===== config.mk =====
export PLATFORM = ihp-sg13g2
export DESIGN_NAME = uart_rx_fifo
export DESIGN_NICKNAME = d
export VERILOG_FILES = /design/src/rtl/mmio_pkg.sv /design/src/rtl/ring_ptr.sv /design/src/rtl/uart_rx_fifo.sv
export SDC_FILE = /design/constraint.sdc
export NUM_CORES = 1
export LEC_CHECK = 0
export ABC_AREA = 0
export ABC_CLOCK_PERIOD_IN_PS = 2640
export BUFFER_PORTS_ARGS = -buffer_cell sg13g2_buf_4
export CAP_MARGIN = 20
export CELL_PAD_IN_SITES_DETAIL_PLACEMENT = 0
export CELL_PAD_IN_SITES_GLOBAL_PLACEMENT = 2
export CORE_AREA = 22 22 157 160
export CTS_BUF_LIST = sg13g2_buf_2
export DETAILED_ROUTE_END_ITERATION = 10
export DIE_AREA = 0 0 179 182
export PLACE_DENSITY = 0.95
export SKIP_CTS_REPAIR_TIMING = 1
export SYNTH_ARGS = -nofsm -noshare
export SYNTH_HDL_FRONTEND = slang
export SYNTH_SLANG_ARGS = --single-unit

===== constraint.sdc =====
create_clock -name clk -period 2.64 [get_ports clk]
set_clock_uncertainty 0.05 [all_clocks]
set_input_delay 0 -clock clk [delete_from_list [all_inputs] [get_ports clk]]
set_output_delay 0 -clock clk [all_outputs]
set_load 0.01 [all_outputs]

===== src/rtl/mmio_pkg.sv =====
// Shared MMIO constants for the UART receive/transmit buffers.
//   UART_WIDTH    : data bits per UART character
//   FIFO_DEPTH    : default RX/TX queue depth
//   DROP_CNT_W    : width of the dropped-byte counter
//   STAT_*        : bit positions in the MMIO status word
//   sat_inc()     : saturating increment for the drop counter
package mmio_pkg;

  localparam int unsigned UART_WIDTH = 8;
  localparam int unsigned FIFO_DEPTH = 8;
  localparam int unsigned DROP_CNT_W = 16;

  localparam int unsigned STAT_TX_READY = 0;
  localparam int unsigned STAT_RX_VALID = 1;

  function automatic logic [DROP_CNT_W-1:0] sat_inc(input logic [DROP_CNT_W-1:0] v);
    return (v == '1) ? v : v + DROP_CNT_W'(1);
  endfunction

endpackage


===== src/rtl/ring_ptr.sv =====
// Circular pointer: increments modulo 2^W when inc is high.
//   clk : clock
//   rst : asynchronous active-low reset (ptr -> 0)
//   inc : advance pointer this cycle
//   ptr : current pointer value
module ring_ptr #(
  parameter int unsigned W = 3
) (
  input  logic         clk,
  input  logic         rst,
  input  logic         inc,
  output logic [W-1:0] ptr
);

  always_ff @(posedge clk or negedge rst) begin
    if (!rst) begin
      ptr <= '0;
    end else if (inc) begin
      ptr <= ptr + W'(1);
    end
  end

endmodule


===== src/rtl/uart_rx_fifo.sv =====
// Receive-side byte queue between the UART receiver and the MMIO data path.
//   clk            : clock
//   rst            : asynchronous active-low reset
//   rx_data_in     : byte from receiver
//   rx_valid       : single-cycle strobe for rx_data_in
//   rx_ready       : queue not full (informational; receiver never stalls)
//   data_out       : head byte, 0 when empty
//   data_out_valid : queue non-empty (MMIO status rx-valid bit)
//   data_out_ready : pop request from MMIO data-register read
//   count          : occupancy 0..DEPTH
//   overflow       : sticky, set when a byte is dropped
//   clr_overflow   : clears overflow and drop_count
//   drop_count     : dropped bytes, saturating
module uart_rx_fifo
  import mmio_pkg::*;
#(
  parameter int unsigned DEPTH = FIFO_DEPTH,
  parameter int unsigned WIDTH = UART_WIDTH
) (
  input  logic                       clk,
  input  logic                       rst,
  input  logic [WIDTH-1:0]           rx_data_in,
  input  logic                       rx_valid,
  output logic                       rx_ready,
  output logic [WIDTH-1:0]           data_out,
  output logic                       data_out_valid,
  input  logic                       data_out_ready,
  output logic [$clog2(DEPTH):0]     count,
  output logic                       overflow,
  input  logic                       clr_overflow,
  output logic [DROP_CNT_W-1:0]      drop_count
);

  localparam int unsigned AW = $clog2(DEPTH);
  localparam int unsigned CW = AW + 1;
  localparam logic [CW-1:0] FULL_CNT = CW'(DEPTH);

  logic [WIDTH-1:0] mem [DEPTH];
  logic [AW-1:0]    wr_ptr;
  logic [AW-1:0]    rd_ptr;
  logic             full;
  logic             push;
  logic             pop;
  logic             drop;

  always_comb begin
    full = (count == FULL_CNT);
    pop  = data_out_ready && data_out_valid;
    // A pop in the same cycle frees the slot, so a full queue still accepts.
    push = rx_valid && (!full || pop);
    drop = rx_valid && full && !pop;
  end

  ring_ptr #(.W(AW)) u_wr_ptr (
    .clk (clk),
    .rst (rst),
    .inc (push),
    .ptr (wr_ptr)
  );

  ring_ptr #(.W(AW)) u_rd_ptr (
    .clk (clk),
    .rst (rst),
    .inc (pop),
    .ptr (rd_ptr)
  );

  always_ff @(posedge clk) begin
    if (push) begin
      mem[wr_ptr] <= rx_data_in;
    end
  end

  always_ff @(posedge clk or negedge rst) begin
    if (!rst) begin
      count <= '0;
    end else begin
      case ({push, pop})
        2'b10:   count <= count + CW'(1);
        2'b01:   count <= count - CW'(1);
        default: count <= count;
      endcase
    end
  end

  // A drop coinciding with clr_overflow wins: the counter restarts at 1.
  always_ff @(posedge clk or negedge rst) begin
    if (!rst) begin
      overflow   <= 1'b0;
      drop_count <= '0;
    end else if (drop) begin
      overflow   <= 1'b1;
      drop_count <= clr_overflow ? DROP_CNT_W'(1) : sat_inc(drop_count);
    end else if (clr_overflow) begin
      overflow   <= 1'b0;
      drop_count <= '0;
    end
  end

  always_comb begin
    data_out_valid = (count != '0);
    rx_ready       = !full;
    data_out       = data_out_valid ? mem[rd_ptr] : '0;
  end

endmodule


# ---- Yosys cells after proc, flatten, opt, wreduce, memory -nomap -nowiden
# Memories as Yosys holds them, arrays and structs flattened.
# Cells that the tools add are included.
dict set report totals {
  elab_cells 37
  output_inout_bits 31
  input_bits 13
  register_bits 27
  mem_bits_rw 64
  memories 1
}
# memory words word_bits read_ports rd_clocked_by_memory_dff write_ports line_no
set mem_list {}
lappend mem_list {mem 8 8 1 0 1 uart_rx_fifo.sv:38} ;# logic [WIDTH-1:0] mem [DEPTH];
dict set report op_classes {
  muxes 10
  n_reduce_logical 11
  addsub 5
  n_eq_ne 5
}
# op count
set ops {}
lappend ops {{$mux W16} 4}
lappend ops {{$add A16 B1 Y16 const B} 1}
lappend ops {{$eq A16 B16 Y1 const B} 1}
lappend ops {{$mux W8} 1}
lappend ops {{$pmux W4 S2} 1}
lappend ops {{$add A3 B1 Y3 const B} 2}
lappend ops {{$add A4 B1 Y4 const B} 1}
lappend ops {{$eq A4 B4 Y1 const B} 1}
lappend ops {{$logic_and A1 B1 Y1} 4}
lappend ops {{$mux W1} 4}
lappend ops {{$reduce_bool A2 Y1} 2}
lappend ops {{$reduce_bool A4 Y1} 1}
lappend ops {{$sub A4 B1 Y4 const B} 1}
lappend ops {{$eq A2 B1 Y1 const B} 1}
lappend ops {{$eq A2 B2 Y1 const B} 1}
lappend ops {{$logic_not A1 Y1} 2}
lappend ops {{$ne A2 B2 Y1 const B} 1}
lappend ops {{$reduce_and A2 Y1} 1}
lappend ops {{$logic_or A1 B1 Y1} 1}

# ---- Longest topological paths before layout
# Gate-level depths: netlist of the first run.
dict set report logic_depth {
  ltp_word 6
  depth_mapped 7
  mapped_depth_nobuf 5
}

# ---- Modules after synthesis
# A second synthesis of the first run with hierarchy kept.
dict set report hier_totals {
  cells_unflattened 396
  hier_area_um2 8435.0
}
# mod cells_each instances area_per_inst_um2 seq_area_each_um2
set modules_own_cells {}
lappend modules_own_cells {uart_rx_fifo 380 1 8021.3 4164.0}
lappend modules_own_cells {ring_ptr 8 2 206.8 147.0}

# ---- Worst setup path after synthesis of the first run
# Ideal clock, no wire load.
dict set report synth_path {
  path_type {reg2reg}
  startpoint {register count[1]}
  endpoint {register drop_count[9]}
  t_arrival_ns 1.006
  period_less_slack_ns 1.181
  stages_incl_launch_ff 7
  setup_slack_ns 1.459
  t_required_ns 2.464
  setup_ns 0.126
  cell_sequence {dfrbpq_1 buf_8 or3_1 buf_4 or4_1 nor4_2 nor3_1}
}
dict set report synth_between {
  elab_chain_len 6
  word_cells_on_any_way 9
  cone_classes {eq/ne: 1; mux: 1; reduce/logical: 7}
}
# element line_no
set synth_lines {}
lappend synth_lines {{start, declared} uart_rx_fifo.sv:28} ;# output logic [$clog2(DEPTH):0] count,
lappend synth_lines {{start signal, assigned} uart_rx_fifo.sv:79} ;# 2'b10: count <= count + CW'(1);
lappend synth_lines {{start signal, assigned} uart_rx_fifo.sv:80} ;# 2'b01: count <= count - CW'(1);
lappend synth_lines {{start signal, assigned} uart_rx_fifo.sv:81} ;# default: count <= count;
lappend synth_lines {{$reduce_bool A4 Y1} uart_rx_fifo.sv:101} ;# data_out_valid = (count != '0);
lappend synth_lines {{$logic_and A1 B1 Y1} uart_rx_fifo.sv:48} ;# pop = data_out_ready && data_out_valid;
lappend synth_lines {{$logic_not A1 Y1} uart_rx_fifo.sv:51} ;# drop = rx_valid && full && !pop;
lappend synth_lines {{$logic_and A1 B1 Y1 (*)} uart_rx_fifo.sv:51}
lappend synth_lines {{$reduce_bool A2 Y1 (no line)} --}
lappend synth_lines {{$reduce_and A2 Y1 (no line)} --}
lappend synth_lines {{end signal, assigned} uart_rx_fifo.sv:93} ;# drop_count <= clr_overflow ? DROP_CNT_W'(1) : sat_inc(drop_count);
lappend synth_lines {{end, declared} uart_rx_fifo.sv:31} ;# output logic [DROP_CNT_W-1:0] drop_count
# Every way passes the cells marked *; elsewhere a longest branch is shown, timed or not.
# A chain may end at the register's enable or synchronous reset.

# ---- Worst setup path in the final report of the first run
dict set report layout_path {
  startpoint {register count[2]}
  endpoint {memory mem[3][1] in the netlist's numbering}
}
dict set report layout_between {
  elab_chain_len 6
  word_cells_on_any_way 8
  cone_classes {eq/ne: 1; mux: 2; reduce/logical: 5}
}
# element line_no
set layout_lines {}
lappend layout_lines {{$eq A4 B4 Y1 / $reduce_bool A4 Y1 (equally long branches)} {uart_rx_fifo.sv:47, uart_rx_fifo.sv:101}}
lappend layout_lines {{$logic_not A1 Y1 / $logic_and A1 B1 Y1 (equally long branches)} {uart_rx_fifo.sv:50, uart_rx_fifo.sv:48}}
lappend layout_lines {{$logic_or A1 B1 Y1 (*)} uart_rx_fifo.sv:50} ;# push = rx_valid && (!full || pop);
lappend layout_lines {{$logic_and A1 B1 Y1 (*)} uart_rx_fifo.sv:50}
lappend layout_lines {{$mux W1 (*)} uart_rx_fifo.sv:69} ;# if (push) begin
lappend layout_lines {{$mux W1 (not written as such) (*)} uart_rx_fifo.sv:70} ;# mem[wr_ptr] <= rx_data_in;
lappend layout_lines {{end, declared} uart_rx_fifo.sv:38}
# Marks and branches as above.

==> results.md, run 1 <==
- Final setup fails: 0
- Number of remaining DRC errors: 0
- Number of diodes: 0
- Row count: 36
- Slew margin rel.: 71.9%
- Post-route ant nets: 0
- Fin crit period: 1.70 ns
- First-pass GRT wire length: 21800 um
- Tcrit/Tclk final: 64.3%
- Largest stage delay, worst path: 0.28 ns
- Routed length per instance: 27.4 um
- CTS root buf: buf_2
- Worst Setup SP: count[2]
- Cell count after placement: 478
- Crit start category: flop
- Worst Path Required: between 2 and 3 ns
- Worst setup path end: mem[3][1]
- Worst skew pair latency: 0.34 ns
- Layout cell share with drive strength beyond 1: between 10% and 20%
- Sequential fraction of the synthesis area: 53.4%
- Syn Area/Cell: between 20 and 25 um2
- P&R area growth vs syn: 14.6%
- GP Congestion: 0.482
- Cell mode on critical path: buf_1
- Max-fanout violation count: 1
- Die Ht: 182 um
- Clock transition at the registers of the reported paths: ~0.070 ns
- Maximum VDD drop: between 7 and 8 mV
- Post-synth cell types: 33
- Largest net degree at the start of global routing: 17
- Most used DFF post-synth: dfrbpq_1
- CTS sink count: 91
- Metal4 wire len: 157 um
- Initial core utilization: ~45%
- Pwr Density: 495 mW/mm2
- Tightest Pin Transition: 0.705 ns
- Worst R2R Setup Slack: 0.94 ns
- Hold wc startpoint: clr_overflow
- Worst Path Buf+Inv: 2
- Crit path cell chain: buf_1 -> nor3_1 -> nand3_1 -> nand4_1 -> buf_1 -> mux2_1
- Max cap viols: 0
- GRT overflow: 0
- Core Region: 0.0184 mm2
- Nets@finish: 522
- Detailed Route WL: roughly 14000 um
- Vias per cell: between 5 and 6
- CTS H-Tree Depth: 4
- DR iter-0 viols: 100
- R2R Path End: mem[3][1]
- Critical path class: reg -> reg
- DR vias: 3013
- Die Wd: 179 um
- Synth warn: 1
- Max Clk Rate: 589 MHz
- Hold WS: 0.153 ns
- HPWL after DPL: 10400 um
- Register-to-Register Path Depth: 6
- Outcome: finished, violations left
- WL Metal3: around 6300 um
- Vias in the first global route: between 3000 and 4000
- Max Slew Vio Count: 0
- Clk buf depth: 2
- Min-delay worst type: in -> reg
- TritonCTS clock tree: built
- Tot GR Track Use: 6.04%
- Setup TNS: 0 ns
- Antenna violations before repair: 0
- Failing checks: max-fanout violations
- Fin cells: 512
- Synth Instances: 385
- DRT Metal2 WL: 7600 um
- DIE AREA: 0.0326 mm2
- Flop and latch count out of synthesis: between 90 and 100
- Crit-path slowest cell: nand3_1
- Crit path depth: 6
- Tapcell Cnt: 0
- PortBufs: 43
- Crit path max fanout: 8
- RSZ-0062 raised after global routing: false
- Cts bufs inserted: 17
- RR Startpoint: count[2]
- Synthesized area: 0.00835 mm2
- I/O Pins: 44
- Pleak: 597 nW
- Worst Path Arrival: about 1.9 ns
- Top cell family by delay on the critical path: simple AND/OR/NAND/NOR gates
- Worst setup EP type: flop
- Final hold violation count: 0
- DRT Pass-1 Iters: 4
per-stage QoR:
stage	power, mW	area (um2)	util (%)	worst slack (ns)
2_1_floorplan	3.92	8810	-	1.46
3_3_place_gp	4.33	9190	50.1	1.01
3_5_place_dp	4.36	9190	50.1	0.934
4_1_cts	4.78	9370	51.1	0.915
5_1_grt	4.98	9570	52.1	0.821
6_report	4.74	9570	52.1	0.943
cells by family (layout without fill, tap and decap cells):
group / after synthesis / after routing / synth area share [%]
AND/OR/NAND/NOR: 105 / 105 / 11.9
other: 1 / 64 / 0.0869
flip-flops: 91 / 91 / 53.4
multiplexers: 87 / 87 / 22.7
XOR/XNOR: 6 / 6 / 1.04
AO/OA/AOI/OAI: 43 / 43 / 4.89
buffers and inverters: 52 / 116 / 6.00
synthesized netlist by cell type (all sizes together) (8+ instances only):
cell type / n / share of area, %
o21ai: 12 / 1.3
nand3: 11 / 1.2
nand2: 20 / 1.7
nor3: 17 / 2.0
mux4: 16 / 7.3
nor4: 8 / 1.4
mux2: 71 / 15
nor2: 16 / 1.5
nand2b: 12 / 1.3
a21oi: 26 / 2.8
dfrbpq: 91 / 53
inv: 14 / 0.93
buf: 38 / 5.1
worst min path at each step:
stage                     slack, ns             end  cells past startpoint
after global routing           0.10  drop_count[10]                      3
after floorplan                0.05        count[0]                      0
after global placement         0.12  drop_count[10]                      2
final                          0.15  drop_count[10]                      3
after CTS                     -0.26  drop_count[10]                      2
after detailed placement       0.12  drop_count[10]                      2
cells in the final DEF, fill, tap and decap left out:
master	count
dfrbpq_1	91
inv_1	18
nor3_1	15
buf_2	17
nand3_1	11
buf_4	43
a22oi_1	2
dlygate4sd3_1	12
nor2_1	14
a21o_1	1
or4_1	1
a21oi_1	26
mux4_1	16
nor3_2	2
nand2b_1	12
nor4_1	5
buf_1	25
nor2b_1	4
nor4_2	3
nand2_1	20
xnor2_1	5
inv_2	1
nor2_2	2
and4_1	1
nand3b_1	1
a221oi_1	2
nand4_1	7
and2_1	5
o21ai_1	12
or3_1	2
tiehi	64
mux2_1	71
xor2_1	1
flip-flops by register name (all words and copies together) (netlist names):
register      flops
count             4
drop_count       16
mem              64
overflow          1
u_rd_ptr.ptr      3
u_wr_ptr.ptr      3
report_power, final:
part           switching (mW)  internal (mW)
Sequential              0.227           2.61
Combinational           0.573          0.908
Clock                   0.289          0.132
routing by layer:
metal   share of wire (%)  global-route usage [%]
Metal4                1.1                       0
Metal3                 45                    9.83
Metal2                 54                    14.8
Metal5                  0                       0
final cells by class:
class	instances	area [um2]
repair buffers	80	1000
multi-input cells	241	3380
flip-flops and latches	91	4460
inverters	14	78.0
fillers	1026	8790
clock buffers	17	154
clock inverters	5	27.2
tie cells	64	464
worst register-to-register path: stages (launching register included):
cell,delay [ns]
dfrbpq_1,0.23
buf_1,0.15
nor3_1,0.15
nand3_1,0.28
nand4_1,0.25
buf_1,0.26
mux2_1,0.22
No activity file was read; power rests on OpenSTA's default activity.
==> inputs of run 2 (changes only) <==
--- a/config.mk
+++ b/config.mk
@@ -5,17 +5,17 @@
 export SDC_FILE = /design/constraint.sdc
 export NUM_CORES = 1
 export LEC_CHECK = 0
-export ABC_AREA = 0
-export ABC_CLOCK_PERIOD_IN_PS = 2640
+export ABC_AREA = 1
+export ABC_CLOCK_PERIOD_IN_PS = 1800
 export BUFFER_PORTS_ARGS = -buffer_cell sg13g2_buf_4
 export CAP_MARGIN = 20
 export CELL_PAD_IN_SITES_DETAIL_PLACEMENT = 0
 export CELL_PAD_IN_SITES_GLOBAL_PLACEMENT = 2
-export CORE_AREA = 22 22 157 160
+export CORE_AREA = 22 22 163 166
 export CTS_BUF_LIST = sg13g2_buf_2
 export DETAILED_ROUTE_END_ITERATION = 10
-export DIE_AREA = 0 0 179 182
-export PLACE_DENSITY = 0.95
+export DIE_AREA = 0 0 185 188
+export PLACE_DENSITY = 0.94
 export SKIP_CTS_REPAIR_TIMING = 1
 export SYNTH_ARGS = -nofsm -noshare
 export SYNTH_HDL_FRONTEND = slang
==> constraint.sdc (replaced) <==
create_clock -name clk -period 1.8 [get_ports clk]
set_clock_uncertainty 0.05 [all_clocks]
set_input_delay 0 -clock clk [delete_from_list [all_inputs] [get_ports clk]]
set_output_delay 0 -clock clk [all_outputs]
set_load 0.01 [all_outputs]
==> results.md, run 2 <==
- Sequential fraction of the synthesis area: 57.1%
- Slew margin rel.: 86.3%
- Post-synth cell types: 23
- Top-area cell type share of the netlist area: 57.1%
- Largest register by flop count: mem
- Outcome: finished, violations left
- Pre-CTS setup slack: 0.209 ns
- Die Wd: 185 um
- Nets@finish: 669
- Top cell types by occurrence after synthesis: dfrbpq_1 (91), nand2_1 (85), inv_1 (57)
- Worst hold path stage count: 4
- DR iter-0 viols: 180
- Top sig layer: Metal4
- XOR/XNOR Fraction of Synth Area: between 1.5 and 2%
- DRT Pass-1 Iters: 4
- Largest net degree at the start of global routing: 17
- Worst Path Arrival: 1.79 ns
- Vias in the first global route: approximately 3700
- Tcrit/Tclk final: 90.0%
- Number of remaining DRC errors: 0
- Worst Setup SP: drop_count[1]
- Syn Area/Cell: about 16 um2
- Worst setup margin: 0.180 ns
- Synth Instances: between 400 and 500
- Post-synthesis mux area share: 0%
- Number of diodes: 0
- Antenna violations before repair: 0
- Util after Layout: 48.2%
- PortBufs: 43
- First-pass GRT wire length: 22400 um
- P&R area growth vs syn: 21.6%
- Largest family of logic cells by synthesized area: simple AND/OR/NAND/NOR gates
- Synthesized area: ~0.0078 mm2
- Worst skew pair latency: about 0.34 ns
- Pwr Density: 697 mW/mm2
- Max FFs per register: between 60 and 70
- GRT overflow: 0
- GP Congestion: 0.474
- Final setup fails: 0
- Area fraction in compound gates after synthesis: 14.6%
- Failing checks: max-fanout violations
- Tightest Pin Transition: 0.343 ns
- Most common cell after layout, fill and taps aside: dfrbpq_1
- Metal4 wire len: about 130 um
- Crit path max fanout: 8
- Register-to-Register Path Depth: 11
- Worst setup EP type: flop
- CTS H-Tree Depth: 4
- Most frequent cells in the layout: dfrbpq_1 (91), nand2_1 (85), tiehi (64), inv_1 (62), a21oi_1 (56)
- Routed length per instance: 21.1 um
- Critical path class: reg -> reg
- HPWL after DPL: 10900 um
- DRT Metal2 WL: 7190 um
- Final hold violation count: 0
- Max Slew Vio Count: 0
- WL Metal3: 6560 um
- Min-delay worst type: in -> reg
- Fin crit period: 1.62 ns
- Setup TNS: 0 ns
- Worst Path Required: between 1.5 and 2 ns
- Initial core utilization: 39.7%
- Max cap viols: 0
- Flop and latch count out of synthesis: 91
- CTS sink count: 91
- Pleak: 677 nW
- Most used DFF post-synth: dfrbpq_1
- Layout cell share with drive strength beyond 1: 11.4%
- Dominant cells by area after synthesis: dfrbpq_1 (57%), nand2_1 (7.9%), a21oi_1 (6.5%)
- Largest regs: mem (64), drop_count (16), count (4)
- Most numerous cell in the Yosys netlist: dfrbpq_1
- TritonCTS clock tree: built
- Maximum VDD drop: 5.48 mV
- Max-fanout violation count: 1
- Clk buf depth: 2
- CTS root buf: buf_2
- Tot GR Track Use: 5.55%
- Core Region: 0.0197 mm2
- Synth warn: 1
- Simple-gate share of the synthesized area: 20.2%
- DR vias: 3595
- Yosys top cell by area: dfrbpq_1
- Vias per cell: 5.46
- Die Ht: 188 um
- Post-route total power: 6.61 mW
- Tapcell Cnt: 0
- DIE AREA: 0.0348 mm2
- RR Startpoint: drop_count[1]
- Clock transition at the registers of the reported paths: ~0.07 ns
- I/O Pins: 44
- Row count: 37
- Cts bufs inserted: 17
- Post-route ant nets: 0
- RSZ-0062 raised after global routing: false
- Max Clk Rate: 617 MHz
- Hold wc startpoint: rx_data_in[4]
- Detailed Route WL: 13900 um
- Crit start category: flop
## run 2: worst paths after layout
| check | slack, ns | end |
|---|---|---|
| max in group asynchronous | 1.04 | u_rd_ptr.ptr[0] |
| min in group asynchronous | 0.38 | drop_count[10] |
| max | 0.18 | drop_count[5] |
| min | 0.16 | mem[5][4] |
| min reg2reg | 0.25 | mem[3][0] |
| max reg2reg | 0.18 | drop_count[5] |
## run 2: final cells by class
class	count	area (um2)
inverters	57	310
flip-flops and latches	91	4460
clock inverters	5	27.2
tie cells	64	464
multi-input cells	324	2870
fillers	1182	10200
repair buffers	101	1210
clock buffers	17	154
## run 2: metrics by stage
stage / cell area (um2) / hold slack, ns / std cells
floorplan: 8260 / 0.0470 / 557
global placement: 9070 / 0.123 / 623
detailed placement: 9070 / 0.126 / 623
CTS: 9250 / -0.249 / 645
global route: 9490 / 0.101 / 659
finish: 9490 / 0.158 / 659
## run 2: critical path, stage by stage, from the launching register on
cell and delay [ns]:
dfrbpq_1 0.23, nand2_2 0.10, nor3_2 0.10, nand4_1 0.18
nor3_2 0.11, nand4_1 0.16, nor3_2 0.13, nand3_1 0.11
nand2_2 0.11, buf_4 0.14, nand2_1 0.05, nand2_1 0.04
## run 2: cell families (layout without fill, tap and decap cells)
| group | after synthesis | in the layout |
|---|---|---|
| other | 1 | 64 |
| buffers and inverters | 78 | 180 |
| and+or+nand+nor | 192 | 192 |
| AOI/OAI and AO/OA | 122 | 122 |
| DFF | 91 | 91 |
| xor gates and xnor gates | 10 | 10 |
## run 2: power breakdown
part	total (mW)	internal, mW	switching, mW
sequential	4.09	3.79	0.300
combinational	1.90	0.870	1.03
clock	0.616	0.193	0.423
total	6.61	4.86	1.76
## run 2: metal layers
| layer | vias to the layer above | GRT usage, % |
|---|---|---|
| Metal5 | - | 0 |
| Metal3 | 22 | 9.72 |
| Metal2 | 1611 | 12.7 |
| Metal4 | 0 | 0 |
| Metal1 | 1962 | - |
==> inputs of run 3 (changes only) <==
--- a/config.mk
+++ b/config.mk
@@ -16,7 +16,9 @@
 export DETAILED_ROUTE_END_ITERATION = 10
 export DIE_AREA = 0 0 185 188
 export PLACE_DENSITY = 0.94
+export REMOVE_ABC_BUFFERS = 1
 export SKIP_CTS_REPAIR_TIMING = 1
+export SLEW_MARGIN = 40
 export SYNTH_ARGS = -nofsm -noshare
 export SYNTH_HDL_FRONTEND = slang
 export SYNTH_SLANG_ARGS = --single-unit
==> results.md, run 3 (synthesized netlist as in run 2, its figures left out) <==
- Worst setup EP type: flop
- Antenna violations before repair: 0
- Max-fanout violation count: 1
- Number of remaining DRC errors: 0
- Tcrit/Tclk final: 89.0%
- Fin crit period: about 1.6 ns
- Cts bufs inserted: 17
- Initial core utilization: 39.7%
- RR Startpoint: drop_count[0]
- Hold wc startpoint: rx_data_in[1]
- Max FFs per register: 64
- RSZ-0062 raised after global routing: false
- PortBufs: 43
- Register area: 0.00446 mm2
- Setup TNS: 0 ns
- Pwr Density: 701 mW/mm2
- Metal4 Use GR: 0.0762%
- Largest register by flop count: mem
- Sw Share: 26.7%
- CTS H-Tree Depth: 4
- Critical path class: reg -> reg
- TritonCTS clock tree: built
- Number of diodes: 0
- Vias in the first global route: 3594
- Most common cell after layout, fill and taps aside: dfrbpq_1
- Die Ht: 188 um
- Pleak: between 600 and 700 nW
- Layout filler cell count: ~1200
- Final Instance Area: 0.00942 mm2
- Die Wd: 185 um
- Post-route ant nets: 0
- Worst skew pair latency: approximately 0.34 ns
- Largest regs: mem (64), drop_count (16), count (4)
- Outcome: finished, violations left
- I/O Pins: 44
- CTS root buf: buf_2
- Net switching power: 1.76 mW
- Crit start category: flop
- Largest net degree at the start of global routing: 17
- DR vias: roughly 3600
- Nets@finish: ~660
- CTS sink count: between 90 and 100
- Tapcell Cnt: 0
- Row count: 37
- Crit path max fanout: 7
- Max Clk Rate: between 600 and 700 MHz
- Clk buf depth: 2
- Clock network fraction of total power: 9.4%
- Maximum VDD drop: 17.8 mV
- Detailed Route WL: 14400 um
- Routed length per instance: 22.1 um
- DIE AREA: 0.0348 mm2
- Max cap viols: 0
- Pint: roughly 4.8 mW
- Metal3 GRT Util: under 10%
- GRT overflow: 0
- Core Region: 0.0197 mm2
- Slew margin rel.: between 80% and 90%
- Layout cell share with drive strength beyond 1: 10.7%
- HPWL after DPL: 11100 um
- Area of the multi-input gates: 0.00286 mm2
- Worst Setup SP: drop_count[0]
- Dpl cell area: 0.00900 mm2
- Final setup fails: 0
- Most frequent cells in the layout: dfrbpq_1 (91), nand2_1 (85), tiehi (64), inv_1 (62), a21oi_1 (56)
- Worst Path Required: 1.97 ns
- Min-delay worst type: in -> reg
- Logic pwr share: about 29%
- Clock transition at the registers of the reported paths: 0.07 ns
- DR iter-0 viols: approximately 120
- Tightest Pin Transition: approximately 0.34 ns
- Worst Path Arrival: 1.77 ns
- Vias per cell: 5.44
- Tot GR Track Use: 5.72%
- First-pass GRT wire length: roughly 23000 um
- P&R area growth vs syn: 20.7%
- DRT Pass-1 Iters: 4
- Gr busiest metal: Metal2
- Grt Metal2 use: between 10% and 20%
- Max Slew Vio Count: 0
- GP Congestion: 0.494
- Failing checks: max-fanout violations
- Final hold violation count: 0
- Reg power frac: 61.8%
-- run 3: cell count changes in the layout (fill, tap and decap cells not counted), sizes merged --
cell | previous run | this run
buf | 104 | 99
-- run 3: path summary, 6_finish.rpt --
check	cells after the start	end	slack (ns)
hold reg to reg	2	mem[7][7]	0.25
hold / removal	4	mem[5][1]	0.15
setup reg to reg	11	drop_count[6]	0.20
min in group asynchronous	2	u_rd_ptr.ptr[1]	0.17
max in group asynchronous	4	drop_count[8]	1.04
setup / recovery	11	drop_count[6]	0.20
-- run 3: metrics by stage --
stage | power, mW | utilization, % | std cells | setup slack (ns) | hold slack, ns
after floorplan | 5.16 | - | 536 | 0.288 | 0.0470
after global placement | 5.98 | 45.8 | 618 | 0.248 | 0.124
after detailed placement | 6.04 | 45.8 | 618 | 0.157 | 0.126
after CTS | 6.64 | 46.7 | 640 | 0.137 | -0.245
after global routing | 7.01 | 47.9 | 654 | 0.0270 | 0.108
final | 6.60 | 47.9 | 654 | 0.198 | 0.154
-- run 3: cell type report --
class                      instances  share of cell area [%]
timing repair buffer              96                    12.1
tie                               64                    4.93
sequential                        91                    47.3
inverter                          57                    3.29
clock inverter                     5                   0.289
multi-input combinational        324                    30.4
clock buffer                      17                    1.64
-- run 3: power by group through the flow --
stage,Sequential (mW),Clock [mW],Combinational (mW)
2_1_floorplan,4.12,0,1.04
3_3_place_gp,4.12,0,1.86
3_5_place_dp,4.13,0,1.90
4_1_cts,4.08,0.646,1.92
5_1_grt,4.12,0.727,2.16
6_report,4.08,0.622,1.90
-- run 3: metal layers --
metal / vias up / routed length (um)
Metal5: - / 0
Metal4: 0 / 147
Metal3: 26 / 6640
Metal2: 1585 / 7650
Metal1: 1944 / -
-- run 3: worst max-delay path, cell delays in order, from the launching register on --
cell,delay [ns]
dfrbpq_1,0.24
nand2_2,0.10
nor3_2,0.10
nand4_1,0.15
nor3_2,0.12
nand4_1,0.17
nor3_2,0.13
nand3_1,0.11
nand2_2,0.09
buf_2,0.14
nand2_1,0.06
nand2_1,0.04
